--- src/rtl/debug_pkg.sv ---
// Shared definitions for the debug dump path: dump FSM states, byte width
// and the valid/ready transfer test.
package debug_pkg;

    localparam int BYTE_WIDTH = 8;

    typedef enum logic [2:0] {
        S_IDLE,
        S_ADDR,
        S_WAIT,
        S_CAP,
        S_SEND,
        S_DONE
    } state_t;

    // Handshake: a transfer happens on any rising edge where the producer holds
    // valid and the consumer holds ready. Valid is registered and never depends
    // on ready; once raised it holds, with the data, until that transfer.
    function automatic logic hs_xfer(input logic valid, input logic ready);
        return valid & ready;
    endfunction

endpackage

--- src/rtl/word_serializer.sv ---
// Loads one DATA_WIDTH word and emits it as BPW bytes, LSB first, over a
// registered valid/ready handshake; last_o marks the final transfer.
module word_serializer
    import debug_pkg::*;
#(
    parameter int DATA_WIDTH = 32
) (
    input  logic                  clk,
    input  logic                  rst,
    input  logic                  load_i,
    input  logic [DATA_WIDTH-1:0] data_i,
    output logic [BYTE_WIDTH-1:0] data_o,
    output logic                  valid_o,
    input  logic                  ready_i,
    output logic                  last_o
);

    localparam int BPW   = DATA_WIDTH / BYTE_WIDTH;
    localparam int IDX_W = (BPW > 1) ? $clog2(BPW) : 1;
    localparam logic [IDX_W-1:0] LAST_IDX = IDX_W'(BPW - 1);

    logic [DATA_WIDTH-1:0] shift_q, shift_d;
    logic [IDX_W-1:0]      idx_q, idx_d;
    logic                  valid_q, valid_d;
    logic                  xfer;

    assign xfer    = hs_xfer(valid_q, ready_i);
    assign data_o  = shift_q[BYTE_WIDTH-1:0];
    assign valid_o = valid_q;
    assign last_o  = xfer && (idx_q == LAST_IDX);

    always_comb begin
        shift_d = shift_q;
        idx_d   = idx_q;
        valid_d = valid_q;
        if (load_i) begin
            shift_d = data_i;
            idx_d   = '0;
            valid_d = 1'b1;
        end else if (xfer) begin
            shift_d = shift_q >> BYTE_WIDTH;
            idx_d   = idx_q + IDX_W'(1);
            // Valid drops only on the transfer of the final byte of the word.
            if (idx_q == LAST_IDX) begin
                valid_d = 1'b0;
            end
        end
    end

    always_ff @(posedge clk) begin
        if (rst) begin
            shift_q <= '0;
            idx_q   <= '0;
            valid_q <= 1'b0;
        end else begin
            shift_q <= shift_d;
            idx_q   <= idx_d;
            valid_q <= valid_d;
        end
    end

endmodule

--- src/rtl/mem_dump_ctrl.sv ---
// Walks the data memory debug port from address 0 to MEM_SIZE-BPW and streams
// every word out as bytes (little endian) to the debug UART transmitter.
module mem_dump_ctrl
    import debug_pkg::*;
#(
    parameter int DATA_WIDTH = 32,
    parameter int MEM_SIZE   = 64,
    parameter int ADDR_WIDTH = $clog2(MEM_SIZE)
) (
    input  logic                  clk,
    input  logic                  rst,
    input  logic                  i_start,
    output logic [ADDR_WIDTH-1:0] o_debug_addr,
    input  logic [DATA_WIDTH-1:0] i_debug_data,
    output logic [7:0]            o_tx_data,
    output logic                  o_tx_valid,
    input  logic                  i_tx_ready,
    output logic                  o_busy,
    output logic                  o_done,
    output state_t                o_dbg_state
);

    localparam int BPW = DATA_WIDTH / BYTE_WIDTH;
    localparam logic [ADDR_WIDTH-1:0] LAST_ADDR = ADDR_WIDTH'(MEM_SIZE - BPW);
    localparam logic [ADDR_WIDTH-1:0] STEP      = ADDR_WIDTH'(BPW);

    state_t                state_q;
    logic [ADDR_WIDTH-1:0] addr_q;
    logic                  busy_q;
    logic                  done_q;
    logic                  ser_last;

    word_serializer #(
        .DATA_WIDTH(DATA_WIDTH)
    ) u_ser (
        .clk    (clk),
        .rst    (rst),
        .load_i (state_q == S_CAP),
        .data_i (i_debug_data),
        .data_o (o_tx_data),
        .valid_o(o_tx_valid),
        .ready_i(i_tx_ready),
        .last_o (ser_last)
    );

    always_ff @(posedge clk) begin
        if (rst) begin
            state_q <= S_IDLE;
            addr_q  <= '0;
            busy_q  <= 1'b0;
            done_q  <= 1'b0;
        end else begin
            done_q <= 1'b0;
            case (state_q)
                S_IDLE: begin
                    if (i_start) begin
                        state_q <= S_ADDR;
                        addr_q  <= '0;
                        busy_q  <= 1'b1;
                    end
                end
                // ADDR and WAIT give the registered debug port two edges to settle.
                S_ADDR: state_q <= S_WAIT;
                S_WAIT: state_q <= S_CAP;
                S_CAP:  state_q <= S_SEND;
                S_SEND: begin
                    if (ser_last) begin
                        // End test before increment so the address never wraps mid-dump.
                        if (addr_q == LAST_ADDR) begin
                            state_q <= S_DONE;
                            done_q  <= 1'b1;
                            busy_q  <= 1'b0;
                        end else begin
                            state_q <= S_ADDR;
                            addr_q  <= addr_q + STEP;
                        end
                    end
                end
                S_DONE:  state_q <= S_IDLE;
                default: state_q <= S_IDLE;
            endcase
        end
    end

    assign o_debug_addr = addr_q;
    assign o_busy       = busy_q;
    assign o_done       = done_q;
    assign o_dbg_state  = state_q;

endmodule

--- config.mk ---
export PLATFORM = asap7
export DESIGN_NAME = mem_dump_ctrl
export DESIGN_NICKNAME = d
export VERILOG_FILES = /design/src/rtl/debug_pkg.sv /design/src/rtl/word_serializer.sv /design/src/rtl/mem_dump_ctrl.sv
export SDC_FILE = /design/constraint.sdc
export NUM_CORES = 1
export LEC_CHECK = 0
export ABC_AREA = 1
export BUFFER_PORTS_ARGS = -buffer_cell BUFx2_ASAP7_75t_R
export CAP_MARGIN = 0
export CORE_MARGIN = 1.2
export CORE_UTILIZATION = 28
export CORNER = TC
export DETAILED_ROUTE_END_ITERATION = 10
export PLACE_DENSITY = 0.56
export SLEW_MARGIN = 20
export SYNTH_ARGS = -nofsm -noshare
export SYNTH_HDL_FRONTEND = slang
export SYNTH_SLANG_ARGS = --single-unit
export TNS_END_PERCENT = 10
--- constraint.sdc ---
# times in ps, capacitances in fF
create_clock -name clk -period 250 [get_ports clk]
set_clock_uncertainty 20 [all_clocks]
set_input_delay 37.5 -clock clk [delete_from_list [all_inputs] [get_ports clk]]
set_output_delay 37.5 -clock clk [all_outputs]
set_load 1 [all_outputs]
==> impl_metrics.prom, run 1 <==
# TYPE chip_impl_metric gauge
chip_impl_metric{name="netlist.area_leader.share",unit=""} 0.364
chip_impl_metric{name="timing.max_slew.rel_slack",unit=""} 0.733
chip_impl_metric{name="cap_viol_max_count",unit=""} 0
chip_impl_metric{name="chipHeight",unit="um"} 13.6
chip_impl_metric{name="final_cell_count_no_fill",unit=""} 460
chip_impl_metric{name="drc_errors",unit=""} 0
chip_impl_metric{name="max_clock_freq",unit="MHz"} 3990
chip_impl_info{name="critical_path_class",value="flip-flop to flip-flop"} 1
chip_impl_info{name="cp-end-kind",value="flip-flop"} 1
chip_impl_metric{name="fp-row-count",unit=""} 40
chip_impl_info{name="status",value="finished, violations left"} 1
chip_impl_metric{name="core_region_area",unit="um2"} 120
chip_impl_metric{name="leakage",unit="nW"} 44.4
chip_impl_metric{name="pwr-share-seq",unit=""} 0.410
chip_impl_metric{name="netlist-cell-type-count",unit=""} 28
chip_impl_metric{name="slew_violations",unit=""} 0
chip_impl_metric{name="finalPower",unit="mW"} 0.599
chip_impl_metric{name="setup_total_negative_slack",unit="ps"} -0.601
chip_impl_metric{name="diodes",unit=""} 0
chip_impl_metric{name="critPathRequiredTime",unit="ps"} 285
chip_impl_metric{name="power_density_normalized_to_cell_area",unit="nW/um2"} 13200
chip_impl_metric{name="io_pins",unit=""} 56
chip_impl_metric{name="final_util",unit=""} 0.379
chip_impl_metric{name="largest_net_degree_at_the_start_of_global_routing",unit=""} 24
chip_impl_metric{name="finish.instance_area",unit="um2"} 45.5
chip_impl_metric{name="timing.critical_path.fanout_max",unit=""} 4
chip_impl_metric{name="clock_tree.buffer_depth",unit=""} 2
chip_impl_metric{name="place_area",unit="um2"} 40.5
chip_impl_metric{name="fp.dieW",unit="um"} 13.6
chip_impl_metric{name="ys_ff_latch",unit=""} 44
chip_impl_metric{name="final_net_count",unit=""} 415
chip_impl_metric{name="ys_warn_count",unit=""} 1
chip_impl_metric{name="routed_wire_length_per_instance",unit="um"} 1.55
chip_impl_metric{name="power.share.switching",unit=""} 0.266
chip_impl_metric{name="firstDrtPassIters",unit=""} 2
chip_impl_info{name="cts_tree",value="built"} 1
chip_impl_metric{name="m3_length",unit="um"} 319
chip_impl_metric{name="cts.htree.levels",unit=""} 2
chip_impl_metric{name="die-area",unit="um2"} 185
chip_impl_metric{name="setup_viol",unit=""} 1
chip_impl_metric{name="average_cell_area_after_synthesis",unit="um2"} 0.122
chip_impl_metric{name="clk_transition_reported_paths",unit="ps"} 26
chip_impl_metric{name="worst_skew_pair.late_latency",unit="ps"} 58
chip_impl_metric{name="place_congestion",unit=""} 0.534
chip_impl_metric{name="power.switching",unit="mW"} 0.159
chip_impl_metric{name="grt_first_pass_wirelength",unit="um"} 1120
chip_impl_metric{name="drt-m2-wl",unit="um"} 303
chip_impl_info{name="violations_in_the_final_reports",value="setup timing"} 1
chip_impl_metric{name="detailedPlace.worstSlack",unit="ps"} -0.323
chip_impl_info{name="rsz0062_at_grt",value="yes"} 1
chip_impl_metric{name="numPlacedInstances",unit=""} 410
chip_impl_metric{name="clock-sinks",unit=""} 44
chip_impl_metric{name="final.hold.worst_slack",unit="ps"} 2.77
chip_impl_info{name="hold_path_class",value="primary input to flip-flop"} 1
chip_impl_metric{name="dr_wl_m4",unit="um"} 51
chip_impl_info{name="cts_root_buffer_type",value="BUFx4"} 1
chip_impl_metric{name="internal_power",unit="mW"} 0.440
chip_impl_metric{name="power.share.clock",unit=""} 0.328
chip_impl_metric{name="globalRoute.totalOverflow",unit=""} 0
chip_impl_metric{name="portBuffers",unit=""} 53
chip_impl_metric{name="portion_of_the_post_synthesis_area_used_by_sequential_elements",unit=""} 0.364
chip_impl_metric{name="number_of_vias_after_detailed_routing",unit=""} 2538
chip_impl_info{name="yosysTopAreaCell",value="DFFHQNx1"} 1
chip_impl_metric{name="ir_drop",unit="mV"} 3.85
chip_impl_metric{name="finalCriticalPeriod",unit="ps"} 251
chip_impl_metric{name="floorplan.initialDensity",unit=""} 0.293
chip_impl_metric{name="post-route-period-util",unit=""} 1.00
chip_impl_metric{name="first_iter_violations",unit=""} 25
chip_impl_metric{name="grt_pass1_vias",unit=""} 2459
chip_impl_info{name="synthTopCellsByArea",value="DFFHQNx1 36%, OA21x2 8.4%, AOI21x1 8.3%, NOR2x1 5.0%, INVx1 4.7%"} 1
chip_impl_metric{name="area_growth",unit="%"} 29.1
chip_impl_metric{name="layout_setup_ws",unit="ps"} -0.601
chip_impl_info{name="cp-start-kind",value="flip-flop"} 1
chip_impl_metric{name="routed_wl",unit="um"} 712
chip_impl_metric{name="postRouteAntennaNets",unit=""} 0
chip_impl_metric{name="timing_hold_violations_final",unit=""} 0
chip_impl_metric{name="cts_inserted_buffers",unit=""} 5
chip_impl_metric{name="critical_path_arrival",unit="ps"} 285
chip_impl_metric{name="power.share.combinational",unit=""} 0.262
chip_impl_metric{name="synth_cells",unit=""} 289
chip_impl_metric{name="drive_gt1_frac",unit=""} 0.468
chip_impl_metric{name="max_slew.worst_pin.slew",unit="ps"} 85.5
chip_impl_metric{name="grt.total_usage",unit=""} 0.0478
chip_impl_metric{name="placed_wire_length_estimate",unit="um"} 533
chip_impl_metric{name="routed_via_density",unit=""} 5.52
chip_impl_metric{name="syn-cell-area",unit="um2"} 35.2
==> final timing paths <==
check	start	end	slack, ps	cells past startpoint
setup / recovery	o_dbg_state[1]	o_debug_addr[2]	-0.6	7
hold / removal	rst	o_done	3	3
setup reg to reg	o_dbg_state[1]	o_debug_addr[2]	-0.6	7
hold reg to reg	o_debug_addr[5]	o_debug_addr[5]	33	1
==> flip-flops by register name, summed over array words and instances, names as in the netlist <==
| register | flops |
|---|---|
| o_debug_addr | 4 |
| u_ser.valid_o | 1 |
| o_dbg_state | 3 |
| u_ser.shift_q | 32 |
| o_done | 1 |
| u_ser.idx_q | 2 |
| o_busy | 1 |
==> per-layer routing <==
| layer | vias to the layer above | global-route usage | share of wire |
|---|---|---|---|
| M1 | 1101 | - | - |
| M5 | 2 | 0.0216 | 0.053 |
| M7 | - | 0 | 0 |
| M3 | 97 | 0.0876 | 0.45 |
| M6 | 0 | 0 | 0 |
| M4 | 34 | 0.0157 | 0.072 |
| M2 | 1304 | 0.110 | 0.43 |
==> critical path, cell delays in order, from the launching register on <==
cell      delay [ps]
DFFHQNx1          67
BUFx6f            27
AND2x2            28
NAND2x2           17
OAI21x1           20
NOR2x2            22
AND3x2            36
NOR2x2            10
==> kinds of logic (layout without fill, tap and decap cells) <==
group                     count (synthesis)  count (layout)  share of synthesized area
AOI/OAI and AO/OA                        88              88                      0.268
and+or+nand+nor                          85              85                      0.232
buffers and inverters                    70             160                      0.130
DFF                                      44              44                      0.364
other                                     1               2                    0.00124
xor gates and xnor gates                  1               1                    0.00455
==> power by group through the flow <==
| stage | Combinational, mW | Sequential (mW) | Clock, mW |
|---|---|---|---|
| final | 0.157 | 0.246 | 0.196 |
| after global routing | 0.165 | 0.246 | 0.206 |
| after detailed placement | 0.140 | 0.255 | 0 |
| after global placement | 0.139 | 0.255 | 0 |
| after floorplan | 0.112 | 0.256 | 0 |
| after CTS | 0.152 | 0.246 | 0.198 |
==> what timing repair did <==
| action | 4_1_cts | 5_1_grt |
|---|---|---|
| gates cloned | 0 | 1 |
| endpoints found under the setup margin | 5 | 24 |
| endpoints found under the hold margin | 32 | 0 |
| setup buffers | 0 | 3 |
| hold buffers | 38 | 0 |
| pin swaps | 0 | 3 |
| resized for setup | 2 | 4 |
==> cell usage in the layout (no fill, tap or decap), drive strengths merged <==
master	netlist	final
AO21	18	18
NAND2	17	17
AOI21	25	25
TIELO	1	2
OA211	1	1
DFFHQN	44	44
AO22	8	8
OA21	29	29
OAI21	7	7
AND2	14	14
NOR2	23	23
INV	44	44
AND3	14	14
XNOR2	1	1
NAND3	2	2
BUF	26	116
OR3	15	15
==> cell type report <==
cell class | instances | area, um2
inverters | 44 | 2.08
fillers | 621 | 74.7
flip-flops and latches | 44 | 12.8
clock buffers | 8 | 1.50
repair buffers | 108 | 8.85
well taps | 80 | 2.33
tie cells | 2 | 0.0875
multi-input cells | 174 | 17.8
==> cell usage after synthesis <==
master and instances:
AND2x2 13, AND2x4 1, AND3x1 12, AND3x2 1
AND3x4 1, AO21x1 18, AO22x1 8, AOI21x1 25
BUFx12f 1, BUFx2 15, BUFx3 3, BUFx4f 4
BUFx6f 3, DFFHQNx1 44, INVx1 38, INVx2 3
INVx3 3, NAND2x1 13, NAND2x2 4, NAND3x1 2
NOR2x1 20, NOR2x2 3, OA211x2 1, OA21x2 29
OAI21x1 7, OR3x1 15, TIELOx1 1, XNOR2x2 1
Note: power is estimated with default switching activity, not from simulation.
==> run 2: changes to the inputs <==
--- a/config.mk
+++ b/config.mk
@@ -13,6 +13,7 @@
 export CORNER = TC
 export DETAILED_ROUTE_END_ITERATION = 10
 export PLACE_DENSITY = 0.56
+export SETUP_SLACK_MARGIN = 15.0
 export SLEW_MARGIN = 20
 export SYNTH_ARGS = -nofsm -noshare
 export SYNTH_HDL_FRONTEND = slang
==> run 2 against run 1 <==
Against the previous run:
- the run now ends clean
- worst hold slack better by 2.1 ps
- first-iteration DRC count up 68%
- sequential share of layout area fell by 0.12 points
==> impl_metrics.prom, run 2 (same netlist as run 1, synthesis figures left out) <==
# TYPE chip_impl_metric gauge
chip_impl_info{name="status",value="completed"} 1
chip_impl_metric{name="leakage",unit="nW"} 44.7
chip_impl_info{name="path_delay_family",value="simple AND/OR/NAND/NOR gates"} 1
chip_impl_metric{name="setup_viol",unit=""} 0
chip_impl_metric{name="io_pins",unit=""} 56
chip_impl_metric{name="layout_setup_ws",unit="ps"} 7.42
chip_impl_metric{name="number_of_vias_after_detailed_routing",unit=""} 2547
chip_impl_metric{name="place_congestion",unit=""} 0.542
chip_impl_info{name="crit_slowest_cell",value="DFFHQNx1"} 1
chip_impl_metric{name="final.fill_count",unit=""} 619
chip_impl_metric{name="power_density_normalized_to_cell_area",unit="nW/um2"} 13200
chip_impl_info{name="hold_path_class",value="primary input to flip-flop"} 1
chip_impl_info{name="cp-start-kind",value="flip-flop"} 1
chip_impl_metric{name="timing.critical_path.fanout_max",unit=""} 4
chip_impl_metric{name="core_region_area",unit="um2"} 120
chip_impl_metric{name="placed_wire_length_estimate",unit="um"} 516
chip_impl_metric{name="cap_viol_max_count",unit=""} 0
chip_impl_metric{name="worst_skew_pair.late_latency",unit="ps"} 57
chip_impl_metric{name="clock-sinks",unit=""} 44
chip_impl_info{name="largest-register",value="u_ser.shift_q"} 1
chip_impl_metric{name="max_slew.worst_pin.slew",unit="ps"} 83.9
chip_impl_metric{name="routed_wire_length_per_instance",unit="um"} 1.54
chip_impl_metric{name="floorplan.initialDensity",unit=""} 0.293
chip_impl_metric{name="detailedPlace.worstSlack",unit="ps"} 1.44
chip_impl_metric{name="post-route-period-util",unit=""} 0.970
chip_impl_info{name="critical_path_class",value="flip-flop to flip-flop"} 1
chip_impl_metric{name="first_iter_violations",unit=""} 42
chip_impl_metric{name="regToRegSetupSlack",unit="ps"} 7
chip_impl_metric{name="finish.instance_area",unit="um2"} 45.8
chip_impl_metric{name="finalCriticalPeriod",unit="ps"} 243
chip_impl_metric{name="largest_register_ff_count",unit=""} 32
chip_impl_metric{name="max_clock_freq",unit="MHz"} 4120
chip_impl_metric{name="drive_gt1_frac",unit=""} 0.488
chip_impl_metric{name="critical_path.n_buffers_inverters",unit=""} 1
chip_impl_info{name="path_common_cell",value="NOR2x2"} 1
chip_impl_metric{name="portBuffers",unit=""} 53
chip_impl_info{name="cts_tree",value="built"} 1
chip_impl_metric{name="chipHeight",unit="um"} 13.6
chip_impl_metric{name="place_area",unit="um2"} 40.3
chip_impl_metric{name="clk_transition_reported_paths",unit="ps"} 27
chip_impl_metric{name="ir_drop",unit="mV"} 4.49
chip_impl_info{name="layout_common_cells",value="88 x BUFx2, 42 x DFFHQNx1, 35 x INVx1"} 1
chip_impl_metric{name="area_growth",unit="%"} 29.9
chip_impl_metric{name="cts_inserted_buffers",unit=""} 5
chip_impl_info{name="cp-end-kind",value="flip-flop"} 1
chip_impl_metric{name="firstDrtPassIters",unit=""} 3
chip_impl_metric{name="grt_pass1_vias",unit=""} 2541
chip_impl_metric{name="routed_wl",unit="um"} 708
chip_impl_metric{name="slew_violations",unit=""} 0
chip_impl_metric{name="drc_errors",unit=""} 0
chip_impl_info{name="rsz0062_at_grt",value="yes"} 1
chip_impl_info{name="cts_root_buffer_type",value="BUFx4"} 1
chip_impl_metric{name="cts.htree.levels",unit=""} 2
chip_impl_metric{name="final_net_count",unit=""} 414
chip_impl_metric{name="final.hold.worst_slack",unit="ps"} 4.89
chip_impl_metric{name="critical_path_arrival",unit="ps"} 270
chip_impl_info{name="mostFrequentLayoutCell",value="BUFx2"} 1
chip_impl_metric{name="cp_max_stage_delay",unit="ps"} 67
chip_impl_metric{name="setup_total_negative_slack",unit="ps"} 0
chip_impl_metric{name="timing.max_slew.rel_slack",unit=""} 0.738
chip_impl_metric{name="numPlacedInstances",unit=""} 408
chip_impl_metric{name="die-area",unit="um2"} 185
chip_impl_metric{name="final_cell_count_no_fill",unit=""} 459
chip_impl_metric{name="globalRoute.totalOverflow",unit=""} 0
chip_impl_metric{name="final_util",unit=""} 0.381
chip_impl_metric{name="fp-row-count",unit=""} 40
chip_impl_metric{name="largest_net_degree_at_the_start_of_global_routing",unit=""} 31
chip_impl_metric{name="grt_first_pass_wirelength",unit="um"} 1160
chip_impl_metric{name="diodes",unit=""} 0
chip_impl_metric{name="finalPower",unit="mW"} 0.604
chip_impl_info{name="crit_chain",value="BUFx6f -> AND2x4 -> NAND2x2 -> OAI21x1 -> NOR2x2 -> AND3x4 -> NOR2x2"} 1
chip_impl_metric{name="critPathRequiredTime",unit="ps"} 277
chip_impl_metric{name="timing_hold_violations_final",unit=""} 0
chip_impl_metric{name="clock_tree.buffer_depth",unit=""} 2
chip_impl_metric{name="routed_via_density",unit=""} 5.55
chip_impl_metric{name="grt.total_usage",unit=""} 0.0485
chip_impl_metric{name="fp.dieW",unit="um"} 13.6
chip_impl_metric{name="postRouteAntennaNets",unit=""} 0
-- run 2: what timing repair did --
item	CTS	global route
hold endpoints to repair	32	0
setup endpoints to repair	19	39
setup buffers	2	3
hold buffers	38	0
pin swaps	4	14
resized for setup	4	16
-- run 2: worst paths after layout --
check / from / end / depth (start not counted)
setup / recovery: o_dbg_state[0] / o_debug_addr[2] / 7
hold / removal: i_start / o_busy / 4
setup reg to reg: o_dbg_state[0] / o_debug_addr[2] / 7
hold reg to reg: o_debug_addr[5] / o_debug_addr[5] / 1
-- run 2: final cells by class --
type / count / area (um2) / area share
repair buffers: 107 / 8.72 / 0.191
multi-input cells: 174 / 18.1 / 0.396
clock buffers: 8 / 1.50 / 0.0328
inverters: 44 / 2.13 / 0.0465
flip-flops and latches: 44 / 12.9 / 0.281
tie cells: 2 / 0.0875 / 0.00191
well taps: 80 / 2.33 / 0.0510
-- run 2: worst register-to-register path, stage by stage, from the launching register on --
cell      delay, ps
DFFHQNx1         67
BUFx6f           26
AND2x4           23
NAND2x2          10
OAI21x1          23
NOR2x2           24
AND3x4           31
NOR2x2            9
-- run 2: report_power, final --
group,internal [mW],leakage [nW],switching [mW]
Sequential,0.236,9.82,0.0101
Combinational,0.0834,32.7,0.0781
Clock,0.123,2.17,0.0737
Total,0.442,44.7,0.162
-- run 2: metal layers --
metal / GRT usage / wire [um] / share of wire / vias to the layer above
M3: 0.0913 / 318 / 0.45 / 100
M2: 0.110 / 304 / 0.43 / 1309
M4: 0.0168 / 47 / 0.066 / 37
M7: 0 / 0 / 0 / -
M6: 0 / 0 / 0 / 0
M1: - / - / - / 1099
M5: 0.0202 / 38 / 0.054 / 2
==> run 3: changes to the inputs <==
--- a/config.mk
+++ b/config.mk
@@ -8,11 +8,14 @@
 export ABC_AREA = 1
 export BUFFER_PORTS_ARGS = -buffer_cell BUFx2_ASAP7_75t_R
 export CAP_MARGIN = 0
+export CELL_PAD_IN_SITES_DETAIL_PLACEMENT = 1
+export CELL_PAD_IN_SITES_GLOBAL_PLACEMENT = 1
+export CORE_ASPECT_RATIO = 2
 export CORE_MARGIN = 1.2
 export CORE_UTILIZATION = 28
 export CORNER = TC
 export DETAILED_ROUTE_END_ITERATION = 10
-export PLACE_DENSITY = 0.56
+export PLACE_DENSITY = 0.66
 export SETUP_SLACK_MARGIN = 15.0
 export SLEW_MARGIN = 20
 export SYNTH_ARGS = -nofsm -noshare
==> run 3 against run 2 <==
Against the previous run:
- first-iteration DRC count increased by 26%
- sequential cell count unchanged
- global-route usage increased by 0.35 points
- worst hold slack about the same
- worst setup slack got worse by 5.5 ps
- combinational power about the same
==> impl_metrics.prom, run 3 (same netlist as run 1, synthesis figures left out) <==
# TYPE chip_impl_metric gauge
chip_impl_metric{name="critical_path.n_buffers_inverters",unit=""} 2
chip_impl_metric{name="diodes",unit=""} 0
chip_impl_metric{name="routed_wl",unit="um"} 762
chip_impl_metric{name="final.fill_count",unit=""} 797
chip_impl_metric{name="timing.reg2reg.worst_path_depth",unit=""} 7
chip_impl_metric{name="regArea",unit="um2"} 12.8
chip_impl_info{name="critical_path_class",value="flip-flop to flip-flop"} 1
chip_impl_metric{name="clock_tree.buffer_depth",unit=""} 2
chip_impl_metric{name="placed_wire_length_estimate",unit="um"} 579
chip_impl_metric{name="setup_total_negative_slack",unit="ps"} 0
chip_impl_metric{name="timing.max_slew.rel_slack",unit=""} 0.736
chip_impl_metric{name="grt.total_usage",unit=""} 0.0520
chip_impl_metric{name="slew_violations",unit=""} 0
chip_impl_metric{name="timing.critical_path.fanout_max",unit=""} 24
chip_impl_info{name="crit_chain",value="BUFx3 -> NOR2x2 -> NAND2x2 -> BUFx12f -> AND2x4 -> AO22x1 -> AND2x2"} 1
chip_impl_metric{name="setup_viol",unit=""} 0
chip_impl_metric{name="fp-row-count",unit=""} 58
chip_impl_metric{name="cts.htree.levels",unit=""} 2
chip_impl_metric{name="fp.dieW",unit="um"} 10.3
chip_impl_metric{name="critical_path_arrival",unit="ps"} 276
chip_impl_metric{name="layout_setup_ws",unit="ps"} 1.93
chip_impl_metric{name="number_of_vias_after_detailed_routing",unit=""} 2612
chip_impl_metric{name="hold_path_depth",unit=""} 4
chip_impl_info{name="cts_tree",value="built"} 1
chip_impl_metric{name="first_iter_violations",unit=""} 53
chip_impl_metric{name="io_pins",unit=""} 56
chip_impl_metric{name="post-route-period-util",unit=""} 0.992
chip_impl_metric{name="ir_drop",unit="mV"} 3.11
chip_impl_metric{name="finalCriticalPeriod",unit="ps"} 248
chip_impl_metric{name="max_clock_freq",unit="MHz"} 4030
chip_impl_metric{name="final_util",unit=""} 0.379
chip_impl_metric{name="place_congestion",unit=""} 0.524
chip_impl_info{name="mostFrequentLayoutCell",value="BUFx2"} 1
chip_impl_metric{name="postRouteAntennaNets",unit=""} 0
chip_impl_metric{name="largest_register_ff_count",unit=""} 32
chip_impl_info{name="cp-end-kind",value="flip-flop"} 1
chip_impl_metric{name="firstDrtPassIters",unit=""} 2
chip_impl_metric{name="multi_input_gate_area_in_the_final_layout",unit="um2"} 18.0
chip_impl_metric{name="clk_transition_reported_paths",unit="ps"} 26
chip_impl_metric{name="routed_wire_length_per_instance",unit="um"} 1.54
chip_impl_metric{name="die-area",unit="um2"} 189
chip_impl_info{name="cts_root_buffer_type",value="BUFx4"} 1
chip_impl_metric{name="m3_length",unit="um"} 425
chip_impl_metric{name="drt-m2-wl",unit="um"} 263
chip_impl_metric{name="floorplan.initialDensity",unit=""} 0.285
chip_impl_metric{name="grt_pass1_vias",unit=""} 2800
chip_impl_info{name="rsz0062_at_grt",value="yes"} 1
chip_impl_metric{name="max_slew.worst_pin.slew",unit="ps"} 84.5
chip_impl_info{name="hold-path-endpoint",value="o_busy"} 1
chip_impl_metric{name="portBuffers",unit=""} 53
chip_impl_info{name="layout_common_cells",value="88 x BUFx2, 43 x DFFHQNx1, 35 x INVx1"} 1
chip_impl_metric{name="area_growth",unit="%"} 32.7
chip_impl_metric{name="chipHeight",unit="um"} 18.3
chip_impl_info{name="path_delay_family",value="simple AND/OR/NAND/NOR gates"} 1
chip_impl_metric{name="largest_net_degree_at_the_start_of_global_routing",unit=""} 25
chip_impl_metric{name="cts_inserted_buffers",unit=""} 5
chip_impl_info{name="largest-register",value="u_ser.shift_q"} 1
chip_impl_metric{name="power_density_normalized_to_cell_area",unit="nW/um2"} 12200
chip_impl_metric{name="critPathRequiredTime",unit="ps"} 278
chip_impl_info{name="topRoutingLayerUsed",value="M5"} 1
chip_impl_metric{name="cp_max_stage_delay",unit="ps"} 58
chip_impl_metric{name="numPlacedInstances",unit=""} 447
chip_impl_metric{name="regToRegSetupSlack",unit="ps"} 2
chip_impl_metric{name="cap_viol_max_count",unit=""} 0
chip_impl_metric{name="final.hold.worst_slack",unit="ps"} 4.91
chip_impl_metric{name="drive_gt1_frac",unit=""} 0.479
chip_impl_info{name="critical_path.reg2reg.endpoint",value="u_ser.shift_q[30]"} 1
chip_impl_metric{name="routed_via_density",unit=""} 5.27
chip_impl_metric{name="timing_hold_violations_final",unit=""} 0
chip_impl_info{name="status",value="completed"} 1
chip_impl_metric{name="core_region_area",unit="um2"} 123
chip_impl_metric{name="clock-sinks",unit=""} 44
chip_impl_info{name="regToRegStartpoint",value="o_dbg_state[0]"} 1
chip_impl_info{name="crit_slowest_cell",value="DFFHQNx1"} 1
chip_impl_metric{name="final_cell_count_no_fill",unit=""} 496
chip_impl_info{name="hold_path_class",value="primary input to flip-flop"} 1
chip_impl_info{name="cp-start-kind",value="flip-flop"} 1
chip_impl_metric{name="dr_wl_m4",unit="um"} 33
chip_impl_metric{name="final_net_count",unit=""} 416
chip_impl_metric{name="drc_errors",unit=""} 0
chip_impl_metric{name="detailedPlace.worstSlack",unit="ps"} -2.20
chip_impl_metric{name="leakage",unit="nW"} 45.2
chip_impl_metric{name="grt_first_pass_wirelength",unit="um"} 1280
chip_impl_info{name="holdCritStartpoint",value="i_start"} 1
chip_impl_metric{name="worst_skew_pair.late_latency",unit="ps"} 57
chip_impl_metric{name="globalRoute.totalOverflow",unit=""} 0
==> run 3: timing repair <==
action,4_1_cts,5_1_grt
setup endpoints to repair,26,38
hold endpoints to repair,32,0
hold buffers,38,0
setup buffers,4,0
gates resized for setup,14,8
pin swaps,39,19
==> run 3: final cells by class <==
type | count | share of cell area
flip-flops and latches | 44 | 0.275
well taps | 116 | 0.0723
tie cells | 2 | 0.00187
inverters | 44 | 0.0461
clock buffers | 7 | 0.0246
multi-input cells | 174 | 0.385
repair buffers | 109 | 0.195
==> run 3: through the flow <==
stage	total power [mW]	instance area [um2]
6_report	0.571	46.8
5_1_grt	0.589	46.8
4_1_cts	0.575	46.6
3_5_place_dp	0.396	41.5
3_3_place_gp	0.394	41.5
2_1_floorplan	0.370	35.4
==> run 3: worst max path at each step <==
stage | from | cells after the start | endpoint
global route | o_dbg_state[0] | 7 | u_ser.shift_q[25]
CTS | o_dbg_state[2] | 3 | o_dbg_state[2]
global placement | o_dbg_state[1] | 7 | o_debug_addr[2]
floorplan | o_dbg_state[0] | 6 | u_ser.shift_q[24]
detailed placement | o_dbg_state[0] | 7 | o_debug_addr[2]
finish | o_dbg_state[0] | 7 | u_ser.shift_q[30]
==> run 3: worst reg2reg max path, stage by stage, from the launching register on <==
cell and delay, ps:
DFFHQNx1 58, BUFx3 23, NOR2x2 13, NAND2x2 23, BUFx12f 27, AND2x4 32
AO22x1 25, AND2x2 20
==> run 3: metal layers <==
metal  up-vias  GRT usage
M7           -          0
M6           0          0
M5           0     0.0266
M4          36     0.0124
M3          83      0.119
M2        1391     0.0916
M1        1102          -
==> run 3: report_power, final <==
group | switching, mW | leakage (nW) | internal [mW]
sequential | 0.00938 | 9.76 | 0.236
combinational | 0.0791 | 33.9 | 0.0837
clock | 0.0704 | 1.62 | 0.0928
total | 0.159 | 45.2 | 0.412
